$ cat config.mk
export PLATFORM = asap7
export DESIGN_NAME = rx_frame_decoder
export DESIGN_NICKNAME = d
export VERILOG_FILES = /design/src/rtl/rx_frame_decoder.sv
export SDC_FILE = /design/constraint.sdc
export NUM_CORES = 1
export LEC_CHECK = 0
export ABC_AREA = 1
export BUFFER_PORTS_ARGS = -buffer_cell BUFx2_ASAP7_75t_R
export CAP_MARGIN = 20
export CORE_ASPECT_RATIO = 0.5
export CORE_MARGIN = 2.5
export CORE_UTILIZATION = 50
export CORNER = WC
export CTS_CLUSTER_SIZE = 10
export DETAILED_ROUTE_END_ITERATION = 8
export PLACE_DENSITY = 0.71
export SYNTH_ARGS = -nofsm -noshare
export SYNTH_HDL_FRONTEND = slang
export SYNTH_SLANG_ARGS = --single-unit
export TNS_END_PERCENT = 1
$ cat constraint.sdc
# times in ps, capacitances in fF
create_clock -name clk -period 1390 [get_ports clk]
set_input_delay 278 -clock clk [delete_from_list [all_inputs] [get_ports clk]]
set_output_delay 278 -clock clk [all_outputs]
set_load 1 [all_outputs]
$ cat src/rtl/rx_frame_decoder.sv
// Decodes classified Miller sequences (X/Y/Z/ERROR) into SOC/EOC strobes, data bytes and error strobes.
// Every output is registered one clk after its seq_valid; a new seq is accepted every cycle, no backpressure.
module rx_frame_decoder #(
    parameter int MAX_BYTES = 16,
    parameter int BC_W      = $clog2(MAX_BYTES + 1)
) (
    input  logic            clk,
    input  logic            rst,
    input  logic            seq_valid,
    input  logic [1:0]      seq,
    input  logic            parity_en,
    input  logic [2:0]      rx_align,
    output logic            soc,
    output logic            eoc,
    output logic [7:0]      data,
    output logic [2:0]      data_bits,
    output logic            data_valid,
    output logic            parity_error,
    output logic            sequence_error,
    output logic            overflow_error,
    output logic [BC_W-1:0] byte_count,
    output logic            last_bit
);
    typedef enum logic [1:0] {ST_IDLE, ST_DATA, ST_PARITY, ST_ERR_WAIT} state_t;

    localparam logic [1:0]      SEQ_X   = 2'd0;
    localparam logic [1:0]      SEQ_Y   = 2'd1;
    localparam logic [1:0]      SEQ_Z   = 2'd2;
    localparam logic [1:0]      SEQ_ERR = 2'd3;
    localparam logic [BC_W-1:0] BC_MAX  = BC_W'(MAX_BYTES);

    state_t          state_q, state_d;
    logic            prev_q, prev_d;
    logic [2:0]      bit_pos_q, bit_pos_d;
    logic            got_bit_q, got_bit_d;
    logic [7:0]      byte_q, byte_d;
    logic            par_en_q, par_en_d;
    logic [7:0]      data_q, data_d;
    logic [2:0]      dbits_q, dbits_d;
    logic [BC_W-1:0] bcnt_q, bcnt_d;
    logic            last_q, last_d;
    logic            soc_q, soc_d, eoc_q, eoc_d, dv_q, dv_d;
    logic            perr_q, perr_d, serr_q, serr_d, oerr_q, oerr_d;

    logic            is_eoc;
    logic            bit_val;
    logic [7:0]      byte_ins;

    // Y after a logic 0 ends the frame; otherwise X is 1 and Z / Y-after-1 are 0.
    assign is_eoc  = (seq == SEQ_Y) && !prev_q;
    assign bit_val = (seq == SEQ_X);

    always_comb begin
        state_d   = state_q;
        prev_d    = prev_q;
        bit_pos_d = bit_pos_q;
        got_bit_d = got_bit_q;
        byte_d    = byte_q;
        par_en_d  = par_en_q;
        data_d    = data_q;
        dbits_d   = dbits_q;
        bcnt_d    = bcnt_q;
        last_d    = last_q;
        soc_d     = 1'b0;
        eoc_d     = 1'b0;
        dv_d      = 1'b0;
        perr_d    = 1'b0;
        serr_d    = 1'b0;
        oerr_d    = 1'b0;
        byte_ins  = byte_q;
        byte_ins[bit_pos_q] = bit_val;

        if (seq_valid) begin
            case (state_q)
                ST_IDLE: begin
                    if (seq == SEQ_Z) begin
                        soc_d     = 1'b1;
                        state_d   = ST_DATA;
                        prev_d    = 1'b0;
                        bit_pos_d = rx_align;
                        got_bit_d = 1'b0;
                        byte_d    = 8'h00;
                        bcnt_d    = '0;
                        par_en_d  = parity_en;
                    end
                end
                ST_DATA: begin
                    if (seq == SEQ_ERR) begin
                        serr_d  = 1'b1;
                        prev_d  = 1'b1;
                        state_d = ST_ERR_WAIT;
                    end else if (is_eoc) begin
                        eoc_d   = 1'b1;
                        state_d = ST_IDLE;
                        if (got_bit_q) begin
                            dv_d    = 1'b1;
                            data_d  = byte_q;
                            dbits_d = bit_pos_q;
                        end else if (bcnt_q == '0) begin
                            serr_d = 1'b1;
                        end
                    end else if (bcnt_q == BC_MAX) begin
                        oerr_d  = 1'b1;
                        prev_d  = bit_val;
                        state_d = ST_ERR_WAIT;
                    end else begin
                        prev_d    = bit_val;
                        last_d    = bit_val;
                        byte_d    = byte_ins;
                        got_bit_d = 1'b1;
                        bit_pos_d = bit_pos_q + 3'd1;
                        if (bit_pos_q == 3'd7) begin
                            if (par_en_q) begin
                                state_d = ST_PARITY;
                            end else begin
                                dv_d      = 1'b1;
                                data_d    = byte_ins;
                                dbits_d   = 3'd0;
                                bcnt_d    = bcnt_q + BC_W'(1);
                                byte_d    = 8'h00;
                                got_bit_d = 1'b0;
                            end
                        end
                    end
                end
                ST_PARITY: begin
                    if (seq == SEQ_ERR) begin
                        serr_d  = 1'b1;
                        prev_d  = 1'b1;
                        state_d = ST_ERR_WAIT;
                    end else if (is_eoc) begin
                        eoc_d   = 1'b1;
                        perr_d  = 1'b1;
                        state_d = ST_IDLE;
                    end else begin
                        prev_d = bit_val;
                        if (bit_val == ~^byte_q) begin
                            dv_d      = 1'b1;
                            data_d    = byte_q;
                            dbits_d   = 3'd0;
                            bcnt_d    = bcnt_q + BC_W'(1);
                            byte_d    = 8'h00;
                            got_bit_d = 1'b0;
                            bit_pos_d = 3'd0;
                            state_d   = ST_DATA;
                        end else begin
                            perr_d  = 1'b1;
                            state_d = ST_ERR_WAIT;
                        end
                    end
                end
                default: begin
                    // Only the logic level is tracked here so the real end of communication is found.
                    if (is_eoc) begin
                        eoc_d   = 1'b1;
                        dbits_d = 3'd0;
                        state_d = ST_IDLE;
                    end else begin
                        prev_d = (seq == SEQ_X) || (seq == SEQ_ERR);
                    end
                end
            endcase
        end
    end

    always_ff @(posedge clk or posedge rst) begin
        if (rst) begin
            state_q   <= ST_IDLE;
            prev_q    <= 1'b0;
            bit_pos_q <= 3'd0;
            got_bit_q <= 1'b0;
            byte_q    <= 8'h00;
            par_en_q  <= 1'b0;
            data_q    <= 8'h00;
            dbits_q   <= 3'd0;
            bcnt_q    <= '0;
            last_q    <= 1'b0;
            soc_q     <= 1'b0;
            eoc_q     <= 1'b0;
            dv_q      <= 1'b0;
            perr_q    <= 1'b0;
            serr_q    <= 1'b0;
            oerr_q    <= 1'b0;
        end else begin
            state_q   <= state_d;
            prev_q    <= prev_d;
            bit_pos_q <= bit_pos_d;
            got_bit_q <= got_bit_d;
            byte_q    <= byte_d;
            par_en_q  <= par_en_d;
            data_q    <= data_d;
            dbits_q   <= dbits_d;
            bcnt_q    <= bcnt_d;
            last_q    <= last_d;
            soc_q     <= soc_d;
            eoc_q     <= eoc_d;
            dv_q      <= dv_d;
            perr_q    <= perr_d;
            serr_q    <= serr_d;
            oerr_q    <= oerr_d;
        end
    end

    assign soc            = soc_q;
    assign eoc            = eoc_q;
    assign data           = data_q;
    assign data_bits      = dbits_q;
    assign data_valid     = dv_q;
    assign parity_error   = perr_q;
    assign sequence_error = serr_q;
    assign overflow_error = oerr_q;
    assign byte_count     = bcnt_q;
    assign last_bit       = last_q;

endmodule

After elaboration in Yosys (flattened, before gate mapping):

Index checks and enable logic that the tools add are counted.

* register bits after elaboration: 39
* input port bits: 9
* logic and storage cells: 179
* output and inout bits: 23

* magnitude comparators: 2
* muxes and demuxes: 109
* bitwise logic cells: 4
* eq/ne operators: 25
* reduce and logical (&&, ||, !) cells: 21
* add/sub/neg operators: 2

Operators with widths (number)
* 2-to-1 mux 8 bit: 18
* 2-to-1 mux 1 bit: 45
* 2-to-1 mux 5 bit: 9
* 2-to-1 mux 3 bit: 14
* one-hot mux 8 bit (3 select lines): 1
* AND reduction 11 bit: 2
* 2-to-1 mux 2 bit: 10
* inequality test 2 bit, second input constant: 9
* one-hot mux 3 bit (3 select lines): 2
* one-hot mux 8 bit (2 select lines): 1
* one-hot mux 5 bit (3 select lines): 1
* inequality test 3 bit, second input constant: 4
* inequality test 5 bit, second input constant: 2
* AND reduction 10 bit: 1
* AND reduction 5 bit: 2
* AND reduction 9 bit: 1
* bitwise mux 8 bit: 1
* one-hot mux 1 bit (2 select lines): 4
* XNOR reduction 8 bit: 1
* == test 2 bit, second input constant: 3
* inequality test 3 x 2 -> 1 bit, second input constant: 2
* one-hot mux 2 bit (3 select lines): 1
* nonzero test 3 bit: 2
* adder 5 x 1 -> 5 bit, second input constant: 1
* other kinds (20): 26

Depth between registers and ports, before layout:

Gate-level depths: netlist of the first run.

* depth in word-level cells: 11
* mapped depth: 11
* mapped depth without buffers: 11

Worst setup path before layout of the first run:

No wires, ideal clock.

* path type: input port to flip-flop
* from: input seq[0]
* to: register bit_pos_q[1]
* data required time: 1353.5 ps
* path buffers: 2
* path slack: 716.3 ps
* cell stages on the path: 11
* data arrival time: 637.2 ps
* setup time: 36.5 ps
* cells stage by stage: NOR2x2 > BUFx6f > OAI21x1 > AOI21x1 > OAI21x1 > AOI21x1 > NOR2x2 > NAND2x2 > BUFx12f > OAI21x1 > NAND2x2

* word-level cells in the longest chain between the ends: 4
* elaborated cells between the ends (all ways): 13
* classes of those cells: 10 x eq/ne; 3 x reduce/logical

RTL lines
* from (decl): RTL line 10 `input logic [1:0] seq,`
* logical NOT 2 bit / == test 2 x 1 -> 1 bit (equally long branches): RTL line 51, 50
* == test 1 bit / logical AND 1 bit (equally long branches): RTL line 137, 50
* inequality test 2 bit (no line)
* AND reduction 9 bit (no line) (*)
* to (signal assigned): RTL line 187 `bit_pos_q <= bit_pos_d;`
* to (decl): RTL line 34 `logic [2:0] bit_pos_q, bit_pos_d;`

Every way passes the cells marked *; elsewhere a longest branch is shown, timed or not.
A chain may end at the register's enable or synchronous reset.

Final worst setup path of the first run:

* from: input seq[1]
* to: register bit_pos_q[1]

Same word-level chain as after synthesis.

==> impl_metrics.env, run 1 <==
export IMPL_status="completed"
export IMPL_cp_common_cell="INVx1"
export IMPL_placed_cells=458
export IMPL_slew_violations=0
export IMPL_postCtsSetupBuffers=0
export IMPL_initial_utilization=0.5340
export IMPL_cts_tree="done"
export IMPL_slowest_delay_ps=164
export IMPL_wl_per_cell_um=1.905
export IMPL_die_y_um=11.61
export IMPL_ys_ff_latch=39
export IMPL_hold_viol_final=0
export IMPL_vias_per_cell=6.785
export IMPL_cts_hold_buf=0
export IMPL_powerDensity_nw_per_um2=3152
export IMPL_cp_required_ps=1464
export IMPL_vias=3155
export IMPL_ys_warn_count=1
export IMPL_grt_max_degree=40
export IMPL_core_area_um2=81.82
export IMPL_crit_slowest_cell="INVx1"
export IMPL_fin_skew_ps=4.731
export IMPL_vdd_ir_drop_max_uv=1349
export IMPL_r2r_start="state_q[0]"
export IMPL_dp_hpwl_um=698.7
export IMPL_cp_arrival_ps=885
export IMPL_dieArea_um2=211.5
export IMPL_fmaxAchievable_mhz=1232
export IMPL_cts_sinks=39
export IMPL_cp_top_family="simple AND/OR/NAND/NOR gates"
export IMPL_synth_most_common_cell="INVx1"
export IMPL_min_from="data_bits[2]"
export IMPL_hold_path_class="reg -> reg"
export IMPL_cts_resized=0
export IMPL_drive_gt1_frac=0.1981
export IMPL_stdcell_area_um2=48.90
export IMPL_overflow=0
export IMPL_cp_end_kind="flip-flop"
export IMPL_die_x_um=18.22
export IMPL_reg2reg_to="bit_pos_q[1]"
export IMPL_period_share=0.5838
export IMPL_cts_root_buf="BUFx4"
export IMPL_dr_pass1_iters=2
export IMPL_p_leak_nw=493.5
export IMPL_totalPowerFinal_w=0.0001542
export IMPL_grt_pass1_vias=2814
export IMPL_cp_num_buf_inv=3
export IMPL_start_kind="input pin"
export IMPL_synth_sequential_area_ratio=0.3383
export IMPL_rsz0062_at_grt="false"
export IMPL_slew_headroom=0.1388
export IMPL_ys_top_cells_by_area="DFFASRHQNx1 (34%), NOR2x1 (9.4%), OAI21x1 (6.9%)"
export IMPL_ys_dominant_reg_cell="DFFASRHQNx1"
export IMPL_reg2reg_depth=8
export IMPL_n_antenna_cell=0
export IMPL_drv_cap=0
export IMPL_r2r_slack_ps=711
export IMPL_async_flop_share=1.000
export IMPL_holdPathEnd="data_bits[2]"
export IMPL_tns_ps=0
export IMPL_synthDistinctLibCells=30
export IMPL_drc=0
export IMPL_timing_hold_ws_ps=83.87
export IMPL_cts_made_buffers=5
export IMPL_clkSlewWorstSetupHoldPaths_ps=33
export IMPL_yosys_area_top_type_share=0.3383
export IMPL_detail_route_antenna_nets=0
export IMPL_fin_cells=465
export IMPL_drtIter0Drc=61
export IMPL_min_period_ps=811.5
export IMPL_wirelength_um=886
export IMPL_ios=32
export IMPL_gr_usage_all_layers=0.05183
export IMPL_syn_area_um2=43.70
export IMPL_grt_pass1_wl_um=1421
export IMPL_num_nets_final=428
export IMPL_clock_path_buffers=2
export IMPL_hold_depth=1
export IMPL_yosys_area_top_type="DFFASRHQNx1"
export IMPL_setup_viol=0
export IMPL_num_rows=23
export IMPL_avgSynthCellArea_um2=0.1241
export IMPL_area_growth_pct=11.91
export IMPL_io_buffers=31
export IMPL_worst_setup_path_type="in -> reg"
export IMPL_path_cells="BUFx2 > INVx1 > AND3x1 > AND2x2 > NOR2x1 > OAI21x1 > INVx1 > NAND3x1 > NAND2x2"
export IMPL_synth_common_cells="INVx1 (62), NOR2x1 (47), DFFASRHQNx1 (39)"
export IMPL_h_tree_depth=2
export IMPL_globalplace_congestion=0.5516
export IMPL_worst_slew_pin_transition_ps=275.6
export IMPL_insertion_delay_ps=81
export IMPL_syn_inst=352
export IMPL_crit_fanout=13
export IMPL_dpl_cell_area_um2=48.01
report_power, final:
group,internal [W],switching [W]
clock network,0.00000932,0.00000817
registers,0.0000323,0.00000767
logic,0.0000327,0.0000634
logic make-up after synthesis:
group,synth area share
compound gates,0.1942
xor+xnor,0.01869
buf+inv,0.09343
flops,0.3383
other cells,0.001001
simple gates,0.3544
layer usage:
metal | global-route usage | part of all wire | wire, um
M5 | 0.01111 | 0.023 | 20
M3 | 0.08748 | 0.43 | 381
M7 | 0 | 0 | 0
M4 | 0.02179 | 0.13 | 111
M2 | 0.1331 | 0.42 | 372
M6 | 0 | 0 | 0
state kept, by name, summed over array words and instances, names as in the netlist, 2 cells and up:
name	flops
data_bits	3
bit_pos_q	3
state_q	2
byte_count	5
data	8
byte_q	8
cells in the final DEF (no fill, tap or decap), types with 13 or more instances in the layout:
cell,instances
AND3x1,13
AO21x1,31
BUFx2,31
DFFASRHQNx1,39
INVx1,61
NAND2x1,33
NAND3x1,18
NOR2x1,47
OAI21x1,26
TIEHIx1,39
cell type report:
cell class	count	area (um2)
multi-input combinational	234	24.79
clock buffer	7	0.8894
inverter	69	3.135
fill	486	32.92
timing repair buffer	31	2.260
sequential	39	14.78
tie	39	1.706
tap	46	1.341
worst max-delay path by stage:
| stage | start | end | slack, ps | depth (start not counted) |
|---|---|---|---|---|
| 2_1_floorplan | seq[0] | bit_pos_q[1] | 716 | 11 |
| 3_5_place_dp | seq[1] | byte_q[0] | 500 | 9 |
| 6_report | seq[1] | bit_pos_q[1] | 578 | 9 |
| 5_1_grt | seq[1] | bit_pos_q[1] | 559 | 9 |
| 3_3_place_gp | seq[1] | bit_pos_q[0] | 518 | 9 |
| 4_1_cts | seq[1] | bit_pos_q[1] | 587 | 9 |
metrics by stage:
| stage | utilization | worst slack, ps |
|---|---|---|
| floorplan | - | 716.3 |
| global placement | 0.5868 | 518.2 |
| detailed placement | 0.5868 | 499.6 |
| CTS | 0.5976 | 586.9 |
| global route | 0.5976 | 558.9 |
| finish | 0.5976 | 578.5 |
worst register-to-register path, stage by stage, from the launching register on:
cell and delay [ps]:
DFFASRHQNx1 115, INVx1 38, NAND2x1 48, INVx2 52, NOR2x1 34, OAI21x1 116, INVx1 167, NAND3x1 84
NAND2x2 19
Power figures use the tool's default switching activity.
==> run 2: changes to the inputs <==
==> constraint.sdc (replaced) <==
# times in ps, capacitances in fF
create_clock -name clk -period 750 [get_ports clk]
set_input_delay 150 -clock clk [delete_from_list [all_inputs] [get_ports clk]]
set_output_delay 150 -clock clk [all_outputs]
set_load 1 [all_outputs]
==> impl_metrics.env, run 2 (synthesis gave the netlist of run 1 again) <==
export IMPL_status="completed"
export IMPL_io_buffers=31
export IMPL_tns_ps=0
export IMPL_wl_m4_um=110
export IMPL_worst_setup_path_type="reg -> reg"
export IMPL_wirelength_um=906
export IMPL_m3_length_um=392
export IMPL_num_nets_final=430
export IMPL_swShare=0.5143
export IMPL_clkSlewWorstSetupHoldPaths_ps=34
export IMPL_slew_violations=0
export IMPL_gr_usage_all_layers=0.05268
export IMPL_path_cells="AND2x2 > NOR2x1 > NOR2x1 > INVx1 > OAI21x1 > INVx1 > AOI21x1 > NOR2x1"
export IMPL_die_x_um=18.22
export IMPL_placed_cells=460
export IMPL_dieArea_um2=211.5
export IMPL_die_y_um=11.61
export IMPL_cts_root_buf="BUFx4"
export IMPL_postCtsSetupBuffers=0
export IMPL_cp_arrival_ps=644
export IMPL_p_sw_w=0.0001479
export IMPL_utilization=0.6003
export IMPL_drive_gt1_frac=0.2038
export IMPL_grt_pass1_wl_um=1440
export IMPL_start_kind="flip-flop"
export IMPL_crit_slowest_cell="INVx1"
export IMPL_combinationalPowerShare=0.626
export IMPL_vias=3184
export IMPL_cp_required_ps=801
export IMPL_wl_per_cell_um=1.936
export IMPL_p_clk_frac=0.115
export IMPL_num_rows=23
export IMPL_cts_made_buffers=5
export IMPL_min_period_ps=592.0
export IMPL_drc=0
export IMPL_grt_busiest_layer="M2"
export IMPL_drt_m2_wl_um=380
export IMPL_final_common_cell="INVx1"
export IMPL_gr_usage_m3=0.09177
export IMPL_n_antenna_cell=0
export IMPL_cp_common_cell="NOR2x1"
export IMPL_power_internal_w=0.0001391
export IMPL_slowest_delay_ps=140
export IMPL_grt_pass1_vias=2827
export IMPL_dr_pass1_iters=2
export IMPL_worst_slew_pin_transition_ps=279.0
export IMPL_fin_cells=468
export IMPL_initial_utilization=0.5340
export IMPL_p_leak_nw=496.5
export IMPL_setup_viol=0
export IMPL_grt_max_degree=40
export IMPL_core_area_um2=81.82
export IMPL_h_tree_depth=2
export IMPL_insertion_delay_ps=82
export IMPL_powerDensity_nw_per_um2=5853
export IMPL_final_cell_mix="INVx1 (61), NOR2x1 (47), DFFASRHQNx1 (39), TIEHIx1 (39)"
export IMPL_clock_path_buffers=2
export IMPL_detail_route_antenna_nets=0
export IMPL_vdd_ir_drop_max_uv=2598
export IMPL_p_seq_frac=0.259
export IMPL_cts_resized=0
export IMPL_rsz0062_at_grt="false"
export IMPL_use_m2=0.1295
export IMPL_cts_sinks=39
export IMPL_cts_hold_buf=0
export IMPL_globalplace_congestion=0.5514
export IMPL_cts_tree="done"
export IMPL_cp_num_buf_inv=2
export IMPL_fin_skew_ps=5.466
export IMPL_grtUsagem4=0.02421
export IMPL_slew_headroom=0.1283
export IMPL_period_share=0.7893
export IMPL_area_growth_pct=12.41
export IMPL_overflow=0
export IMPL_hold_path_class="reg -> reg"
export IMPL_cp_top_family="buffers and inverters"
export IMPL_totalPowerFinal_w=0.0002875
export IMPL_crit_fanout=12
export IMPL_dp_hpwl_um=733
export IMPL_drtIter0Drc=90
export IMPL_vias_per_cell=6.803
export IMPL_ios=32
export IMPL_timing_hold_ws_ps=83.02
export IMPL_cp_end_kind="flip-flop"
export IMPL_fmaxAchievable_mhz=1689
export IMPL_drv_cap=0
export IMPL_hold_viol_final=0
[run 2: worst paths after layout]
path / slack (ps) / start / endpoint / depth (start not counted)
worst max-delay path: 158 / state_q[1] / got_bit_q / 8
worst min-delay path: 83 / data_bits[1] / data_bits[1] / 1
worst max register to register: 158 / state_q[1] / got_bit_q / 8
worst min register to register: 83 / data_bits[1] / data_bits[1] / 1
max in group asynchronous: 551 / rst / byte_q[5] / 2
min in group asynchronous: 127 / rst / data[6] / 2
[run 2: worst register-to-register path: cells and delay by family, from the launching register on]
family,cells,stage delay (ps)
AOI/OAI and AO/OA,2,110
buffers and inverters,2,178
DFF,1,132
and+or+nand+nor,4,142
[run 2: metrics by stage]
step           cell area, um2  worst slack [ps]
3_5_place_dp            48.16             81.86
6_report                49.12             158.0
3_3_place_gp            48.16             92.42
5_1_grt                 49.12             137.3
4_1_cts                 49.12             161.9
2_1_floorplan           45.36             204.3
[run 2: power groups by stage]
stage               sequential (W)  combinational, W  clock (W)
finish                   0.0000744          0.000180  0.0000330
global route             0.0000755          0.000190  0.0000355
CTS                      0.0000743          0.000180  0.0000339
detailed placement       0.0000754          0.000180          0
global placement         0.0000751          0.000178          0
floorplan                0.0000718          0.000161          0
[run 2: final cells by class]
| class | count | area [um2] |
|---|---|---|
| Sequential cell | 39 | 14.78 |
| Clock inverter | 1 | 0.07290 |
| Tie cell | 39 | 1.706 |
| Clock buffer | 7 | 0.8894 |
| Timing Repair Buffer | 33 | 2.406 |
| Inverter | 69 | 3.135 |
| Tap cell | 46 | 1.341 |
| Multi-Input combinational cell | 234 | 24.79 |
| Fill cell | 485 | 32.70 |
[run 2: layer usage]
| layer | part of all wire | vias to the layer above |
|---|---|---|
| M4 | 0.12 | 18 |
| M5 | 0.025 | 0 |
| M6 | 0 | 0 |
| M2 | 0.42 | 1755 |
| M3 | 0.43 | 202 |
| M1 | - | 1209 |
| M7 | 0 | - |
==> run 3: changes to the inputs <==
--- a/config.mk
+++ b/config.mk
@@ -14,7 +14,7 @@
 export CORNER = WC
 export CTS_CLUSTER_SIZE = 10
 export DETAILED_ROUTE_END_ITERATION = 8
-export PLACE_DENSITY = 0.71
+export PLACE_DENSITY = 0.73
 export SYNTH_ARGS = -nofsm -noshare
 export SYNTH_HDL_FRONTEND = slang
 export SYNTH_SLANG_ARGS = --single-unit
==> constraint.sdc (replaced) <==
# times in ps, capacitances in fF
create_clock -name clk -period 510 [get_ports clk]
set_input_delay 102 -clock clk [delete_from_list [all_inputs] [get_ports clk]]
set_output_delay 102 -clock clk [all_outputs]
set_load 1 [all_outputs]
==> impl_metrics.env, run 3 (synthesis gave the netlist of run 1 again) <==
export IMPL_status="completed"
export IMPL_drtIter0Drc=55
export IMPL_grt_max_degree=40
export IMPL_placed_cells=484
export IMPL_slew_headroom=0.1646
export IMPL_r2r_start="byte_q[4]"
export IMPL_fmaxAchievable_mhz=2037
export IMPL_wl_per_cell_um=1.787
export IMPL_p_leak_nw=530.6
export IMPL_final_cell_mix="INVx1 (61), BUFx2 (52), NOR2x1 (47)"
export IMPL_setup_viol=0
export IMPL_clock_path_buffers=2
export IMPL_dieArea_um2=211.5
export IMPL_area_growth_pct=16.98
export IMPL_grt_pass1_wl_um=1433
export IMPL_rsz0062_at_grt="false"
export IMPL_vdd_ir_drop_max_uv=3866
export IMPL_num_nets_final=454
export IMPL_slew_violations=0
export IMPL_cts_root_buf="BUFx4"
export IMPL_drv_cap=0
export IMPL_totalPowerFinal_w=0.0004477
export IMPL_final_common_cell="INVx1"
export IMPL_num_rows=23
export IMPL_worst_slew_pin_transition_ps=267.3
export IMPL_worst_setup_path_type="reg -> reg"
export IMPL_core_area_um2=81.82
export IMPL_fin_cells=492
export IMPL_drc=0
export IMPL_hold_path_class="in -> reg"
export IMPL_drive_gt1_frac=0.2489
export IMPL_die_x_um=18.22
export IMPL_min_from="parity_en"
export IMPL_overflow=0
export IMPL_cp_end_kind="flip-flop"
export IMPL_cts_sinks=39
export IMPL_vias_per_cell=6.539
export IMPL_reg2reg_to="byte_q[5]"
export IMPL_dp_hpwl_um=739.4
export IMPL_gr_usage_all_layers=0.05170
export IMPL_r2r_slack_ps=19
export IMPL_grt_pass1_vias=2883
export IMPL_crit_fanout=6
export IMPL_start_kind="flip-flop"
export IMPL_die_y_um=11.61
export IMPL_io_buffers=31
export IMPL_reg2reg_depth=10
export IMPL_period_share=0.9626
export IMPL_cp_required_ps=563
export IMPL_cp_arrival_ps=544
export IMPL_clkSlewWorstSetupHoldPaths_ps=35
export IMPL_nFillCells=457
export IMPL_detail_route_antenna_nets=0
export IMPL_fin_skew_ps=5.205
export IMPL_critPathCapture="byte_q[5]"
export IMPL_wirelength_um=879
export IMPL_crit_slowest_cell="DFFASRHQNx1"
export IMPL_cp_common_cell="AOI21x1"
export IMPL_seq_area_um2=14.78
export IMPL_min_period_ps=490.9
export IMPL_multi_input_area_um2=24.84
export IMPL_cts_made_buffers=5
export IMPL_dr_pass1_iters=3
export IMPL_powerDensity_nw_per_um2=8758
export IMPL_ios=32
export IMPL_insertion_delay_ps=81
export IMPL_initial_utilization=0.5340
export IMPL_postCtsSetupBuffers=0
export IMPL_crit_start="byte_q[4]"
export IMPL_n_antenna_cell=0
export IMPL_vias=3217
export IMPL_hold_viol_final=0
export IMPL_globalplace_congestion=0.5612
export IMPL_h_tree_depth=2
export IMPL_slowest_delay_ps=123
export IMPL_path_cells="XOR2x2 > NAND2x1 > AOI21x1 > OAI21x1 > AOI21x1 > BUFx2 > NOR3x2 > BUFx3 > NAND3x1 > NAND2x2"
export IMPL_cts_tree="done"
[run 3: cell count changes in the layout (fill, tap and decap cells not counted)]
cell / change
BUFx2: +19
BUFx3: +3
BUFx6f: +2
NAND2x1: -1
NAND2x2: +1
[run 3: repair_timing]
action	CTS	global route
gates resized for setup	0	1
hold buffers	0	0
setup endpoints to repair	0	8
[run 3: critical path, delay by kind of cell, from the launching register on]
family,cells,cell delay [ps]
AO/OA/AOI/OAI,3,81
XOR/XNOR,1,63
buffers and inverters,2,94
flip-flops,1,123
AND/OR/NAND/NOR,4,100
[run 3: power breakdown]
| group | internal (W) | switching [W] |
|---|---|---|
| Sequential | 0.0000881 | 0.0000189 |
| Clock | 0.0000260 | 0.0000229 |
| Combinational | 0.000111 | 0.000181 |
| Total | 0.000225 | 0.000222 |
[run 3: how the worst min path moves through the flow]
stage | end | slack [ps] | cells past startpoint
detailed placement | data_bits[2] | 84 | 1
global placement | data_bits[2] | 83 | 1
global route | par_en_q | 44 | 2
finish | par_en_q | 48 | 2
floorplan | data_bits[1] | 80 | 1
CTS | par_en_q | 47 | 2
[run 3: through the flow]
step	hold WS (ps)	instance area, um2	setup slack, ps	setup TNS (ps)	utilization
after floorplan	79.59	45.36	-8.512	-77.39	-
final	47.70	51.12	19.06	0	0.6247
after detailed placement	84.31	50.10	-3.796	-11.53	0.6123
after global routing	43.82	51.12	0.3225	0	0.6247
after global placement	83.12	50.10	7.766	0	0.6123
after CTS	46.61	51.06	9.832	0	0.6240
[run 3: routing by layer]
layer,track usage,vias up,wire length (um)
M4,0.02216,19,114
M5,0.01283,0,20
M3,0.08920,179,382
M7,0,-,0
M2,0.1286,1762,361
M1,-,1257,-
M6,0,0,0
[run 3: area by class of cell]
| type | count | area share |
|---|---|---|
| Multi-Input combinational cell | 234 | 0.4860 |
| Sequential cell | 39 | 0.2892 |
| Timing Repair Buffer | 57 | 0.08500 |
| Inverter | 69 | 0.06132 |
| Tie cell | 39 | 0.03337 |
| Tap cell | 46 | 0.02624 |
| Clock buffer | 7 | 0.01740 |
| Clock inverter | 1 | 0.001426 |
